--- src/rtl/axis_wrr_sched_4.sv ---
// Weighted round-robin packet scheduler for a 4-input AXI-Stream mux; grants whole packets.
// Optional watchdog guarded by AXIS_WRR_WATCHDOG_EN (undefined: o_timeout tied low).
module axis_wrr_sched_4 #(
  parameter int WEIGHT_WIDTH   = 4,
  parameter int TIMEOUT_CYCLES = 1024,
  parameter int RESET_PTR      = 0
) (
  input  logic                      clk,
  input  logic                      rst_n,
  input  logic [3:0]                i_req,
  input  logic [4*WEIGHT_WIDTH-1:0] i_weight,
  input  logic                      i_beat_xfer,
  input  logic                      i_beat_last,
  output logic [3:0]                o_grant,
  output logic                      o_grant_valid,
  output logic [1:0]                o_grant_index,
  output logic                      o_pkt_done,
  output logic                      o_timeout
);
  localparam int WW = WEIGHT_WIDTH;

  typedef enum logic {ST_IDLE, ST_BUSY} state_t;

  state_t          r_state, w_state_nxt;
  logic [1:0]      r_ptr, w_ptr_nxt;
  logic [1:0]      r_idx, w_idx_nxt;
  logic [3:0]      r_grant, w_grant_nxt;
  logic [WW-1:0]   r_credit, w_credit_nxt;
  logic            r_pkt_done, w_pkt_done_nxt;
  logic            r_timeout, w_timeout_nxt;
  logic [1:0]      w_pick;
  logic            w_found;
  logic [WW-1:0]   w_wsel;
  logic            w_last;

`ifdef AXIS_WRR_WATCHDOG_EN
  localparam int WDW = (TIMEOUT_CYCLES > 2) ? $clog2(TIMEOUT_CYCLES) : 1;
  logic [WDW-1:0]  r_wd_cnt, w_wd_nxt;
  logic            w_wd_expire;
  assign w_wd_expire = (r_wd_cnt == WDW'(TIMEOUT_CYCLES - 1));
`endif

  assign w_last = i_beat_xfer & i_beat_last;

  // Descending scan so the lowest offset from r_ptr is the one that sticks.
  always_comb begin
    w_pick  = r_ptr;
    w_found = 1'b0;
    for (int i = 3; i >= 0; i--) begin
      if (i_req[r_ptr + 2'(i)]) begin
        w_pick  = r_ptr + 2'(i);
        w_found = 1'b1;
      end
    end
  end

  assign w_wsel = i_weight[int'(w_pick)*WW +: WW];

  always_comb begin
    w_state_nxt    = r_state;
    w_ptr_nxt      = r_ptr;
    w_idx_nxt      = r_idx;
    w_grant_nxt    = r_grant;
    w_credit_nxt   = r_credit;
    w_pkt_done_nxt = 1'b0;
    w_timeout_nxt  = 1'b0;
`ifdef AXIS_WRR_WATCHDOG_EN
    w_wd_nxt       = r_wd_cnt;
`endif
    case (r_state)
      ST_IDLE: begin
        if (w_found) begin
          w_state_nxt  = ST_BUSY;
          w_idx_nxt    = w_pick;
          w_grant_nxt  = 4'b0001 << w_pick;
          w_credit_nxt = (w_wsel == '0) ? WW'(1) : w_wsel;
`ifdef AXIS_WRR_WATCHDOG_EN
          w_wd_nxt     = '0;
`endif
        end
      end
      ST_BUSY: begin
        if (w_last) begin
          w_pkt_done_nxt = 1'b1;
          w_credit_nxt   = r_credit - WW'(1);
          if (!(r_credit > WW'(1) && i_req[r_idx])) begin
            w_state_nxt = ST_IDLE;
            w_grant_nxt = 4'b0000;
            w_ptr_nxt   = r_idx + 2'd1;
          end
        end
`ifdef AXIS_WRR_WATCHDOG_EN
        if (i_beat_xfer) begin
          w_wd_nxt = '0;
        end else if (w_wd_expire) begin
          w_wd_nxt      = '0;
          w_timeout_nxt = 1'b1;
          w_state_nxt   = ST_IDLE;
          w_grant_nxt   = 4'b0000;
          w_ptr_nxt     = r_idx + 2'd1;
        end else begin
          w_wd_nxt = r_wd_cnt + WDW'(1);
        end
`endif
      end
      default: w_state_nxt = ST_IDLE;
    endcase
  end

  always_ff @(posedge clk or negedge rst_n) begin
    if (!rst_n) begin
      r_state    <= ST_IDLE;
      r_ptr      <= 2'(RESET_PTR);
      r_idx      <= 2'd0;
      r_grant    <= 4'b0000;
      r_credit   <= '0;
      r_pkt_done <= 1'b0;
      r_timeout  <= 1'b0;
`ifdef AXIS_WRR_WATCHDOG_EN
      r_wd_cnt   <= '0;
`endif
    end else begin
      r_state    <= w_state_nxt;
      r_ptr      <= w_ptr_nxt;
      r_idx      <= w_idx_nxt;
      r_grant    <= w_grant_nxt;
      r_credit   <= w_credit_nxt;
      r_pkt_done <= w_pkt_done_nxt;
      r_timeout  <= w_timeout_nxt;
`ifdef AXIS_WRR_WATCHDOG_EN
      r_wd_cnt   <= w_wd_nxt;
`endif
    end
  end

  assign o_grant       = r_grant;
  assign o_grant_valid = |r_grant;
  assign o_grant_index = r_idx;
  assign o_pkt_done    = r_pkt_done;
`ifdef AXIS_WRR_WATCHDOG_EN
  assign o_timeout     = r_timeout;
`else
  assign o_timeout     = 1'b0;
`endif

endmodule
--- config.mk ---
export PLATFORM = asap7
export DESIGN_NAME = axis_wrr_sched_4
export DESIGN_NICKNAME = d
export VERILOG_FILES = /design/src/rtl/axis_wrr_sched_4.sv
export SDC_FILE = /design/constraint.sdc
export NUM_CORES = 1
export LEC_CHECK = 0
export BUFFER_PORTS_ARGS = -buffer_cell BUFx3_ASAP7_75t_R
export CORE_UTILIZATION = 52
export CORNER = BC
export DETAILED_ROUTE_END_ITERATION = 10
export MAX_ROUTING_LAYER = M5
export PLACE_DENSITY = 0.88
export SYNTH_ARGS = -nofsm -noshare
export SYNTH_HDL_FRONTEND = slang
export SYNTH_SLANG_ARGS = --single-unit
--- constraint.sdc ---
# times in ps, capacitances in fF
create_clock -name clk -period 340 [get_ports clk]
set_clock_uncertainty 10 [all_clocks]
set_input_delay 102 -clock clk [delete_from_list [all_inputs] [get_ports clk]]
set_output_delay 102 -clock clk [all_outputs]
set_load 2 [all_outputs]
Word level (Yosys, flattened, before mapping)
Cells that the tools add are included.
{"block": "word_totals", "reg_bits": 14, "inputBits": 24, "output_inout_bits": 9, "wordCells": 64}
{"block": "classes", "add_sub_neg": 5, "order_cmp": 6, "eq_ne": 3, "shift": 2, "mux": 32, "bitwise": 3, "reduce_logical": 7}
{"cell": "two-way mux 4 bit", "n": 6}
{"cell": "one-hot mux 4 bit (2 select lines)", "n": 2}
{"cell": "indexed part select 16 x 5 -> 4 bit", "n": 1}
{"cell": "< comparator 2 x 3 -> 1 bit, second input constant", "n": 5}
{"cell": "two-way mux 1 bit", "n": 14}
{"cell": "binary-select mux 1 bit (select 2 bit)", "n": 5}
{"cell": "two-way mux 2 bit", "n": 4}
{"cell": "AND reduction 3 bit", "n": 2}
{"cell": "adder 2 x 1 -> 2 bit, second input constant", "n": 2}
{"cell": "adder 2 bit, second input constant", "n": 2}
{"cell": "> comparator 4 x 1 -> 1 bit, second input constant", "n": 1}
{"cell": "logical NOT 4 bit", "n": 1}
{"cell": "!= test 2 bit, second input constant", "n": 2}
{"cell": "AND reduction 2 bit", "n": 2}
{"cell": "OR reduction 4 bit", "n": 1}
{"cell": "<< shifter 1 x 2 -> 4 bit, first input constant", "n": 1}
{"cell": "subtractor 4 x 1 -> 4 bit, second input constant", "n": 1}
{"cell": "!= test 2 x 1 -> 1 bit, second input constant", "n": 1}
{"cell": "inverter 1 bit", "n": 2}
{"cell": "one-hot mux 1 bit (2 select lines)", "n": 1}
{"cell": "AND 1 bit", "n": 1}
{"cell": "logical AND 1 bit", "n": 1}

Longest topological paths before layout
Gate-level depths: netlist (run 1).
{"block": "logic_depth", "depth_word": 12, "ltp_mapped": 9, "depth_no_buf": 7}

Worst setup path after synthesis (run 1)
No wires, ideal clock.
{"block": "synth_path", "path_type": "input to register", "startpoint": "input port i_req[0]", "endpoint": "register r_credit[0]", "setup_time_ps": 14.9, "arrival_time_ps": 277.3, "t_required_ps": 315.1, "slack_ps": 37.8, "path_stages": 8, "path_buffers": 1, "path_cell_list": "BUFx6f -> OR3x1 -> OA211x2 -> OR3x1 -> OA211x2 -> OR4x1 -> OR4x1 -> NAND2x2"}
{"block": "synth_via", "elab_chain_len": 11, "elab_cells_between_ends": 23, "cone_classes": "eq/ne: 1; shift: 1; mux: 19; reduce/logical: 2"}
{"element": "start, declared", "line": "10", "text": "input logic [3:0] i_req,"}
{"element": "binary-select mux 1 bit (select 2 bit)", "line": "50", "text": "if (i_req[r_ptr + 2'(i)]) begin"}
{"element": "two-way mux 1 bit (implied by the code)", "line": "50"}
{"element": "two-way mux 2 bit (4 in series)", "line": "50"}
{"element": "indexed part select 16 x 5 -> 4 bit", "line": "57", "text": "assign w_wsel = i_weight[int'(w_pick)*WW +: WW];"}
{"element": "logical NOT 4 bit", "line": "76", "text": "w_credit_nxt = (w_wsel == '0) ? WW'(1) : w_wsel;"}
{"element": "two-way mux 4 bit", "line": "76"}
{"element": "two-way mux 4 bit", "line": "72", "text": "if (w_found) begin"}
{"element": "one-hot mux 4 bit (2 select lines)", "line": "70", "text": "case (r_state)"}
{"element": "end signal, assigned", "line": "127", "text": "r_credit <= w_credit_nxt;"}
{"element": "end, declared", "line": "28", "text": "logic [WW-1:0] r_credit, w_credit_nxt;"}
Several ways; a longest one is shown, not always the timed one. The select of a mux whose other input is x is not followed.
A chain may end at the register's enable or synchronous reset.

Worst setup path after layout (run 1)
Ends and elaborated chain as after synthesis.

==> run_results.csv, run 1 <==
group,metric,value,unit
grt,grt_use_total,9.429,%
synthesis,synthCells,120,
sta,fin_ws,60.77,ps
synthesis,synth_top_area_share,35.27,%
synthesis,synth_area_leaders,"DFFASRHQNx1 (35%), AND2x2 (6.4%), AO21x1 (6.4%)",
setup_path,crit_buf_inv,1,
flow_run,cap_violations,0,
cells_and_area,diodes,0,
clock_network,ctsHtreeMaxLevel,1,
cells_and_area,nets,187,
sta,hold_viol,0,
floorplan,core.rowCount,19,
clock_network,clockBufferDepth,2,
grt,globalRouteOverflowTotal,0,
grt,grt_max_degree,15,
grt,grt_pass1_wl,495,um
detailed_routing,drc,0,
floorplan,fp.dieH,7.379,um
synthesis,yosysTopAreaCell,"DFFASRHQNx1",
clock_network,hold_buffers,0,
detailed_routing,vias_per_cell,6.045,
floorplan,die_w,7.379,um
sta,tightest_slew,54.21,ps
grt,grt_pass1_vias,1190,
pwr,p_leak,10.28,nW
cells_and_area,drive_gt1_share,41.61,%
detailed_routing,wl,287,um
pwr,power_density,21550,nW/um^2
detailed_routing,ant_nets,0,
clock_network,cts_setup_buffers,0,
synthesis,synth_seq_area_share,35.27,%
clock_network,cts_tree,"built",
setup_path,cpPeakStageDelay,32,ps
synthesis,yosys.cell_count.top_type,"INVx1",
setup_path,endpoint_kind,"flop",
synthesis,ys_async_sr_fraction,100.0,%
synthesis,ys.flop_type,"DFFASRHQNx1",
placement,post-place-ws,29.85,ps
synthesis,ys_ff_latch,14,
sta,period_minus_slack,279.2,ps
floorplan,die-area,54.45,sq um
clock_network,clk_latency,30,ps
detailed_routing,drtIter0Drc,18,
placement,dp_hpwl,240.4,um
sta,finalCritPeriodShare,82.13,%
setup_path,cp_top_family,"simple AND/OR/NAND/NOR gates",
floorplan,coreArea,27.43,sq um
setup_path,crit_required,347,ps
worst_hold_path,hold_path_class,"flop to flop",
setup_path,slowest_stage,"OA211x2",
detailed_routing,wire_per_inst,1.442,um
synthesis,ys_warn_count,1,
sta,slew-limit-headroom,83.06,%
sta,fin_setup_tns,0,ps
placement,port_buffers,31,
setup_path,worstSetupPathType,"input port to flop",
clock_network,cts.clk_slew.worst_paths,17,ps
synthesis,syn_area,15.05,sq um
sta,rsz0062_at_grt,"no",
detailed_routing,drt_pass1_iterations,2,
detailed_routing,via_count,1203,
sta,fmax,3581,MHz
sta,finalSetupViolCount,0,
status,status,"completed",
clock_network,cts_inserted_buffers,3,
synthesis,synth.avg_cell_area,0.1254,sq um
floorplan,initial_core_util,54.87,%
floorplan,num_io_pins,33,
setup_path,start_kind,"input port",
setup_path,crit_path_max_fanout,11,
clock_network,numClockSinks,14,
clock_network,root_buffer,"BUFx2",
cells_and_area,area_delta_synth_final,26.84,%
placement,globalplace.congestion,0.5441,
clock_network,cts_resized,0,
synthesis,synth_cell_types,30,
pwr,p_total,0.4114,mW
sta,drv_slew,0,
pwr,ir_worst_vdd,9.373,mV
synthesis,synth.top_cells.by_count,"INVx1 (16), DFFASRHQNx1 (14), AND2x2 (11), AO21x1 (11), OA21x2 (9)",
setup_path,worstPathArrival,286,ps
setup_path,crit_path_cell_trace,"BUFx3 > OR3x1 > OA211x2 > NOR2x1 > OA211x2 > OR4x1 > OR4x1 > NAND2x2",
cells by family after synthesis:
group                     after synthesis  share of synthesized area (%)
and+or+nand+nor                        44                          27.23
xor gates and xnor gates                1                          1.066
DFF                                    14                          35.27
other                                   2                         0.5814
AOI/OAI and AO/OA                      37                          27.42
buffers and inverters                  22                          8.430
flip-flops by register name (all words and copies together) (netlist names):
name	count
r_credit	4
o_grant	4
r_state	1
o_grant_index	2
o_pkt_done	1
r_ptr	2
final cells by class:
class	count	area [sq um]
clock buffer	3	0.2187
fill	167	8.340
inverter	16	0.6998
multi-input combinational	82	8.384
sequential	14	5.307
tap	38	1.108
tie	15	0.6561
timing repair buffer	31	2.712
routing by layer:
layer  global-route usage (%)  vias to the layer above  wire length, um
M5                      2.447                        0               11
M1                          -                      486                -
M3                      15.15                       85              145
M2                      15.29                      619               99
M6                          -                        0                0
M4                      2.394                       13               30
M7                          -                        -                0
cell usage in the layout, fill, tap and decap left out, drive strengths merged:
| cell type | instances |
|---|---|
| AOI22 | 1 |
| AOI21 | 1 |
| OA22 | 2 |
| OR3 | 6 |
| AO32 | 4 |
| BUF | 34 |
| AOI221 | 2 |
| TIELO | 1 |
| AND4 | 1 |
| XOR2 | 1 |
| OAI21 | 1 |
| OR4 | 4 |
| NOR2 | 2 |
| AND2 | 11 |
| TIEHI | 14 |
| AO21 | 11 |
| OR2 | 2 |
| OA21 | 9 |
| NOR3 | 1 |
| AND3 | 8 |
| DFFASRHQN | 14 |
| INV | 16 |
| NAND2 | 9 |
| OA211 | 6 |
tightest hold or removal path: cells and delay by family, from the launching register on:
kind / cells / cell delay (ps)
buffers and inverters: 1 / 8
AO/OA/AOI/OAI: 1 / 15
flip-flops: 1 / 42
stage by stage:
step | cell area, sq um | cells | hold slack [ps] | util, %
after floorplan | 15.62 | 133 | 41.65 | -
after global placement | 18.87 | 196 | 40.12 | 68.79
after detailed placement | 18.87 | 196 | 40.74 | 68.79
after CTS | 19.09 | 199 | 40.88 | 69.59
after global routing | 19.09 | 199 | 44.46 | 69.59
final | 19.09 | 199 | 40.57 | 69.59
report_power, final:
group	switching [mW]	total, mW	leakage (nW)	internal, mW
clock network	0.0189	0.0309	0.130	0.0120
logic	0.111	0.251	8.52	0.140
registers	0.0318	0.130	1.63	0.0981
path summary, 6_finish.rpt:
check / from / endpoint / slack [ps] / cells past startpoint
max: i_req[0] / r_credit[0] / 61 / 8
min: o_grant[0] / o_grant[0] / 41 / 2
max reg2reg: r_ptr[0] / r_credit[0] / 84 / 7
min reg2reg: o_grant[0] / o_grant[0] / 41 / 2
max in group asynchronous: rst_n / r_state / 251 / 1
min in group asynchronous: rst_n / r_credit[2] / 58 / 1
No activity file was read; power rests on OpenSTA's default activity.
==> inputs of run 2 (changes only) <==
--- a/config.mk
+++ b/config.mk
@@ -6,11 +6,11 @@
 export NUM_CORES = 1
 export LEC_CHECK = 0
 export BUFFER_PORTS_ARGS = -buffer_cell BUFx3_ASAP7_75t_R
-export CORE_UTILIZATION = 52
+export CORE_UTILIZATION = 47
 export CORNER = BC
 export DETAILED_ROUTE_END_ITERATION = 10
 export MAX_ROUTING_LAYER = M5
-export PLACE_DENSITY = 0.88
+export PLACE_DENSITY = 0.84
 export SYNTH_ARGS = -nofsm -noshare
 export SYNTH_HDL_FRONTEND = slang
 export SYNTH_SLANG_ARGS = --single-unit
==> constraint.sdc (replaced) <==
# times in ps, capacitances in fF
create_clock -name clk -period 225 [get_ports clk]
set_clock_uncertainty 10 [all_clocks]
set_input_delay 67.5 -clock clk [delete_from_list [all_inputs] [get_ports clk]]
set_output_delay 67.5 -clock clk [all_outputs]
set_load 2 [all_outputs]
==> run 2 against run 1 <==
Compared with the run above: setup slack worse by 71 ps; register-to-register slack got worse by 94 ps; final area increased by 13%; critical endpoint unchanged; die area increased by 7.7%; utilization increased by 1.6 points; sequential share of layout area is 3.2 points lower; the run now ends with negative setup slack unresolved; clock power rose by 120%; via count increased by 8.2%; worst hold slack worse by 20 ps; wire length rose by 14%; highest routed layer unchanged; global-route usage rose by 0.11 points; largest power group unchanged.
==> run_results.csv, run 2 (synthesis results as in run 1) <==
group,metric,value,unit
detailed_routing,drtIter0Drc,20,
worst_hold_path,hold_path_class,"input port to asynchronous set/reset pin",
sta,finalSetupViolCount,2,
floorplan,die-area,58.65,sq um
placement,globalplace.congestion,0.5494,
clock_network,numClockSinks,14,
cells_and_area,final_cell_count_no_fill,225,
sta,drv_slew,0,
cells_and_area,finalInstanceArea,21.59,sq um
grt,grt_max_degree,15,
sta,finalCritPeriodShare,104.6,%
placement,post-place-ws,-46.00,ps
sta,fmax,4251,MHz
sta,fin_ws,-10.26,ps
detailed_routing,drc,0,
setup_path,crit_required,235,ps
placement,dp_hpwl,280.9,um
sta,tightest_slew,43.82,ps
sta,rsz0062_at_grt,"yes",
grt,grt_pass1_vias,1290,
cells_and_area,area_delta_synth_final,43.50,%
floorplan,initial_core_util,49.62,%
pwr,p_total,0.7371,mW
placement,placed_cells,219,
setup_path,crit_path_max_fanout,4,
placement,port_buffers,31,
cells_and_area,layout_common_cells,"BUFx3 (50), INVx1 (16), DFFASRHQNx1 (14), TIEHIx1 (14)",
pwr,power_density,34140,nW/um^2
floorplan,core.rowCount,20,
detailed_routing,vias_per_cell,5.787,
floorplan,num_io_pins,33,
sta,fin_setup_tns,-10.32,ps
grt,grt_use_total,9.537,%
status,violations,"negative setup slack",
setup_path,endpoint_kind,"flop",
detailed_routing,wire_per_inst,1.458,um
detailed_routing,via_count,1302,
floorplan,coreArea,30.33,sq um
floorplan,fp.dieH,7.658,um
cells_and_area,diodes,0,
setup_path,worstSetupPathType,"flop to flop",
clock_network,clk_latency,32,ps
clock_network,cts_inserted_buffers,3,
clock_network,root_buffer,"BUFx2",
cells_and_area,nets,210,
setup_path,worstPathArrival,245,ps
cells_and_area,fillCellCount,169,
grt,globalRouteOverflowTotal,0,
pwr,p_leak,12.55,nW
detailed_routing,wl,328,um
placement,placed_cell_area,20.88,sq um
clock_network,cts_tree,"built",
pwr,ir_worst_vdd,16.51,mV
clock_network,cts.clk_slew.worst_paths,20,ps
clock_network,clockBufferDepth,2,
sta,period_minus_slack,235.3,ps
clock_network,ctsHtreeMaxLevel,1,
cells_and_area,drive_gt1_share,49.73,%
detailed_routing,drt_pass1_iterations,2,
sta,slew-limit-headroom,86.31,%
status,status,"finished, violations left",
setup_path,start_kind,"flop",
cells_and_area,final_common_cell,"BUFx3",
floorplan,die_w,7.658,um
flow_run,cap_violations,0,
detailed_routing,ant_nets,0,
clock_network,hold_buffers,0,
sta,hold_viol,0,
grt,grt_pass1_wl,558,um
## run 2: path summary, 6_finish.rpt
kind                       cells past startpoint  slack, ps                to        start
setup reg to reg                               7        -10       r_credit[0]     r_ptr[1]
hold / removal                                 1         20       r_credit[1]        rst_n
max in group asynchronous                      1        170  o_grant_index[0]        rst_n
hold reg to reg                                2         40        o_grant[0]   o_grant[0]
setup / recovery                               7        -10       r_credit[0]     r_ptr[1]
min in group clk                               2         37        o_pkt_done  i_beat_xfer
## run 2: through the flow
stage / hold WS [ps] / util, %
floorplan: 40.60 / -
global placement: 39.99 / 68.85
detailed placement: 40.48 / 68.85
CTS: 21.34 / 70.24
global route: 19.95 / 71.20
finish: 20.16 / 71.20
## run 2: layer usage
| metal | part of all wire, % | vias up | wire (um) | global-route usage, % |
|---|---|---|---|---|
| M7 | 0 | - | 0 | - |
| M6 | 0 | 0 | 0 | - |
| M5 | 4.9 | 0 | 16 | 3.319 |
| M4 | 7.3 | 16 | 24 | 1.696 |
| M3 | 53 | 68 | 173 | 15.81 |
| M2 | 35 | 685 | 114 | 14.70 |
| M1 | - | 533 | - | - |
## run 2: worst max-delay path, cell delays in order, from the launching register on
cell         delay [ps]
DFFASRHQNx1          48
OR3x1                23
OA211x2              32
OR3x1                21
OA211x2              25
OR4x1                26
OR4x1                30
NAND2x2               8
## run 2: where the power goes
group	internal, mW	leakage (nW)	total [mW]	switching (mW)
clock network	0.0379	0.283	0.0694	0.0316
registers	0.148	1.63	0.183	0.0352
logic	0.284	10.6	0.484	0.201
total	0.470	12.5	0.737	0.267
## run 2: timing repair
action | 4_1_cts | 5_1_grt
setup buffers | 0 | 2
setup endpoints to repair | 1 | 3
resized for setup | 1 | 2
pin swaps | 3 | 5
## run 2: final cells by class
class | count | area [sq um] | area share (%)
well taps | 40 | 1.166 | 5.402
flip-flops and latches | 14 | 5.307 | 24.58
multi-input cells | 82 | 8.442 | 39.10
inverters | 16 | 0.6998 | 3.241
tie cells | 15 | 0.6561 | 3.038
repair buffers | 54 | 4.928 | 22.82
clock buffers | 4 | 0.3937 | 1.823
==> inputs of run 3 (changes only) <==
--- a/config.mk
+++ b/config.mk
@@ -6,11 +6,11 @@
 export NUM_CORES = 1
 export LEC_CHECK = 0
 export BUFFER_PORTS_ARGS = -buffer_cell BUFx3_ASAP7_75t_R
-export CORE_UTILIZATION = 47
+export CORE_UTILIZATION = 31
 export CORNER = BC
 export DETAILED_ROUTE_END_ITERATION = 10
 export MAX_ROUTING_LAYER = M5
-export PLACE_DENSITY = 0.84
+export PLACE_DENSITY = 0.63
 export SYNTH_ARGS = -nofsm -noshare
 export SYNTH_HDL_FRONTEND = slang
 export SYNTH_SLANG_ARGS = --single-unit
==> run 3 against run 2 <==
Compared with the run above: the flow still finishes with violations (negative setup slack); count of clock-buffer cells in the layout unchanged; final area up 0.68%; total power down 1.3%; utilization down 25 points; wire length up 3.0%; critical path depth unchanged; worst hold slack better by 1.4 ps; register-to-register slack worse by 4 ps.
==> run_results.csv, run 3 (synthesis results as in run 1) <==
group,metric,value,unit
cells_and_area,layout_common_cells,"BUFx3 (52), INVx1 (16), DFFASRHQNx1 (14), TIEHIx1 (14)",
sta,fmax,4179,MHz
floorplan,die_w,8.966,um
floorplan,core.rowCount,25,
detailed_routing,vias_per_cell,5.604,
cells_and_area,fillCellCount,260,
grt,globalRouteOverflowTotal,0,
sta,holdWs,21.54,ps
setup_path,endpoint_kind,"flop",
detailed_routing,ant_nets,0,
setup_path,worstSetupPathType,"flop to flop",
pwr,p_total,0.7276,mW
grt,grt_pass1_wl,570,um
sta,tightest_slew,45.28,ps
flow_run,cap_violations,0,
detailed_routing,via_count,1317,
floorplan,die-area,80.39,sq um
cells_and_area,area_delta_synth_final,44.47,%
floorplan,fp.dieH,8.966,um
grt,grt_use_total,7.212,%
placement,dp_hpwl,285.9,um
placement,port_buffers,31,
floorplan,coreArea,46.66,sq um
worst_hold_path,hold_path_class,"input port to asynchronous set/reset pin",
setup_path,crit_buf_inv,0,
floorplan,initial_core_util,32.25,%
pwr,p_leak,12.34,nW
status,status,"finished, violations left",
placement,post-place-ws,-42.40,ps
pwr,power_density,33470,nW/um^2
grt,grt_pass1_vias,1328,
sta,fin_setup_tns,-14.87,ps
sta,drv_slew,0,
sta,rsz0062_at_grt,"yes",
setup_path,crit_path_max_fanout,4,
setup_path,crit_required,234,ps
sta,hold_viol,0,
cells_and_area,nets,210,
cells_and_area,multiInputGateArea,8.384,sq um
setup_path,cpPeakStageDelay,50,ps
floorplan,num_io_pins,33,
sta,finalCritPeriodShare,106.3,%
setup_path,worstPathArrival,248,ps
setup_path,cp_top_family,"simple AND/OR/NAND/NOR gates",
setup_path,cp_num_cells,7,
detailed_routing,wl,338,um
clock_network,root_buffer,"BUFx2",
sta,period_minus_slack,239.3,ps
clock_network,clk_latency,31,ps
detailed_routing,drtIter0Drc,30,
setup_path,reg2reg_depth,7,
cells_and_area,register_area,5.307,sq um
clock_network,cts_resized,0,
pwr,ir_worst_vdd,5.138,mV
clock_network,ctsHtreeMaxLevel,1,
clock_network,numClockSinks,14,
setup_path,slowest_stage,"DFFASRHQNx1",
detailed_routing,wl_m2,136,um
clock_network,cts_tree,"built",
sta,fin_ws,-14.27,ps
setup_path,crit_path_cell_trace,"OR3x1 > OA211x2 > OR3x1 > OA211x2 > OR4x1 > OR4x1 > NAND2x2",
clock_network,cts_inserted_buffers,3,
placement,globalplace.congestion,0.5226,
clock_network,cts.clk_slew.worst_paths,20,ps
status,violations,"negative setup slack",
clock_network,clockBufferDepth,2,
grt,grt_max_degree,15,
detailed_routing,wl_m4,30,um
setup_path,start_kind,"flop",
detailed_routing,drt_pass1_iterations,2,
detailed_routing,m3WireLength,161,um
cells_and_area,final_common_cell,"BUFx3",
detailed_routing,wire_per_inst,1.438,um
cells_and_area,drive_gt1_share,49.19,%
sta,slew-limit-headroom,85.85,%
cells_and_area,diodes,0,
detailed_routing,drc,0,
sta,finalSetupViolCount,2,
run 3: cell count changes in the layout (fill, tap and decap cells not counted):
cell	delta
BUFx4f	-1
NOR2x2	-1
NOR2x1	+1
BUFx3	+2
BUFx6f	-1
run 3: power breakdown:
group | total, mW | internal (mW) | switching [mW] | leakage (nW)
sequential | 0.184 | 0.148 | 0.0361 | 1.63
clock | 0.0690 | 0.0379 | 0.0311 | 0.283
combinational | 0.474 | 0.278 | 0.196 | 10.4
run 3: layout make-up:
type                       instances  area share (%)
clock buffer                       4           1.811
inverter                          16           3.219
multi-input combinational         82           38.56
sequential                        14           24.41
tap                               50           6.707
tie                               15           3.018
timing repair buffer              54           22.27
run 3: per-layer routing:
| metal | vias up | track usage, % | part of all wire (%) |
|---|---|---|---|
| M6 | 0 | - | 0 |
| M2 | 706 | 11.91 | 40 |
| M4 | 11 | 1.731 | 8.9 |
| M7 | - | - | 0 |
| M1 | 533 | - | - |
| M3 | 67 | 11.26 | 48 |
| M5 | 0 | 1.978 | 3.0 |
run 3: timing repair:
action                     in CTS  in global routing
setup buffers                   0                  2
setup endpoints to repair       2                  3
hold buffers                    0                  0
pin swaps                       0                  1
run 3: final timing paths:
| path | slack, ps | startpoint | end |
|---|---|---|---|
| setup reg to reg | -14 | r_ptr[1] | r_credit[0] |
| hold reg to reg | 41 | o_grant[1] | o_grant[1] |
| min in group clk | 38 | i_beat_xfer | o_pkt_done |
| max in group asynchronous | 170 | rst_n | r_ptr[0] |
| hold / removal | 22 | rst_n | r_credit[2] |
| setup / recovery | -14 | r_ptr[1] | r_credit[0] |
run 3: through the flow:
| stage | area, sq um | utilization [%] | std cells |
|---|---|---|---|
| final | 21.74 | 46.59 | 235 |
| after global routing | 21.74 | 46.59 | 235 |
| after CTS | 21.56 | 46.22 | 233 |
| after detailed placement | 21.17 | 45.38 | 229 |
| after global placement | 21.17 | 45.38 | 229 |
| after floorplan | 15.73 | - | 133 |
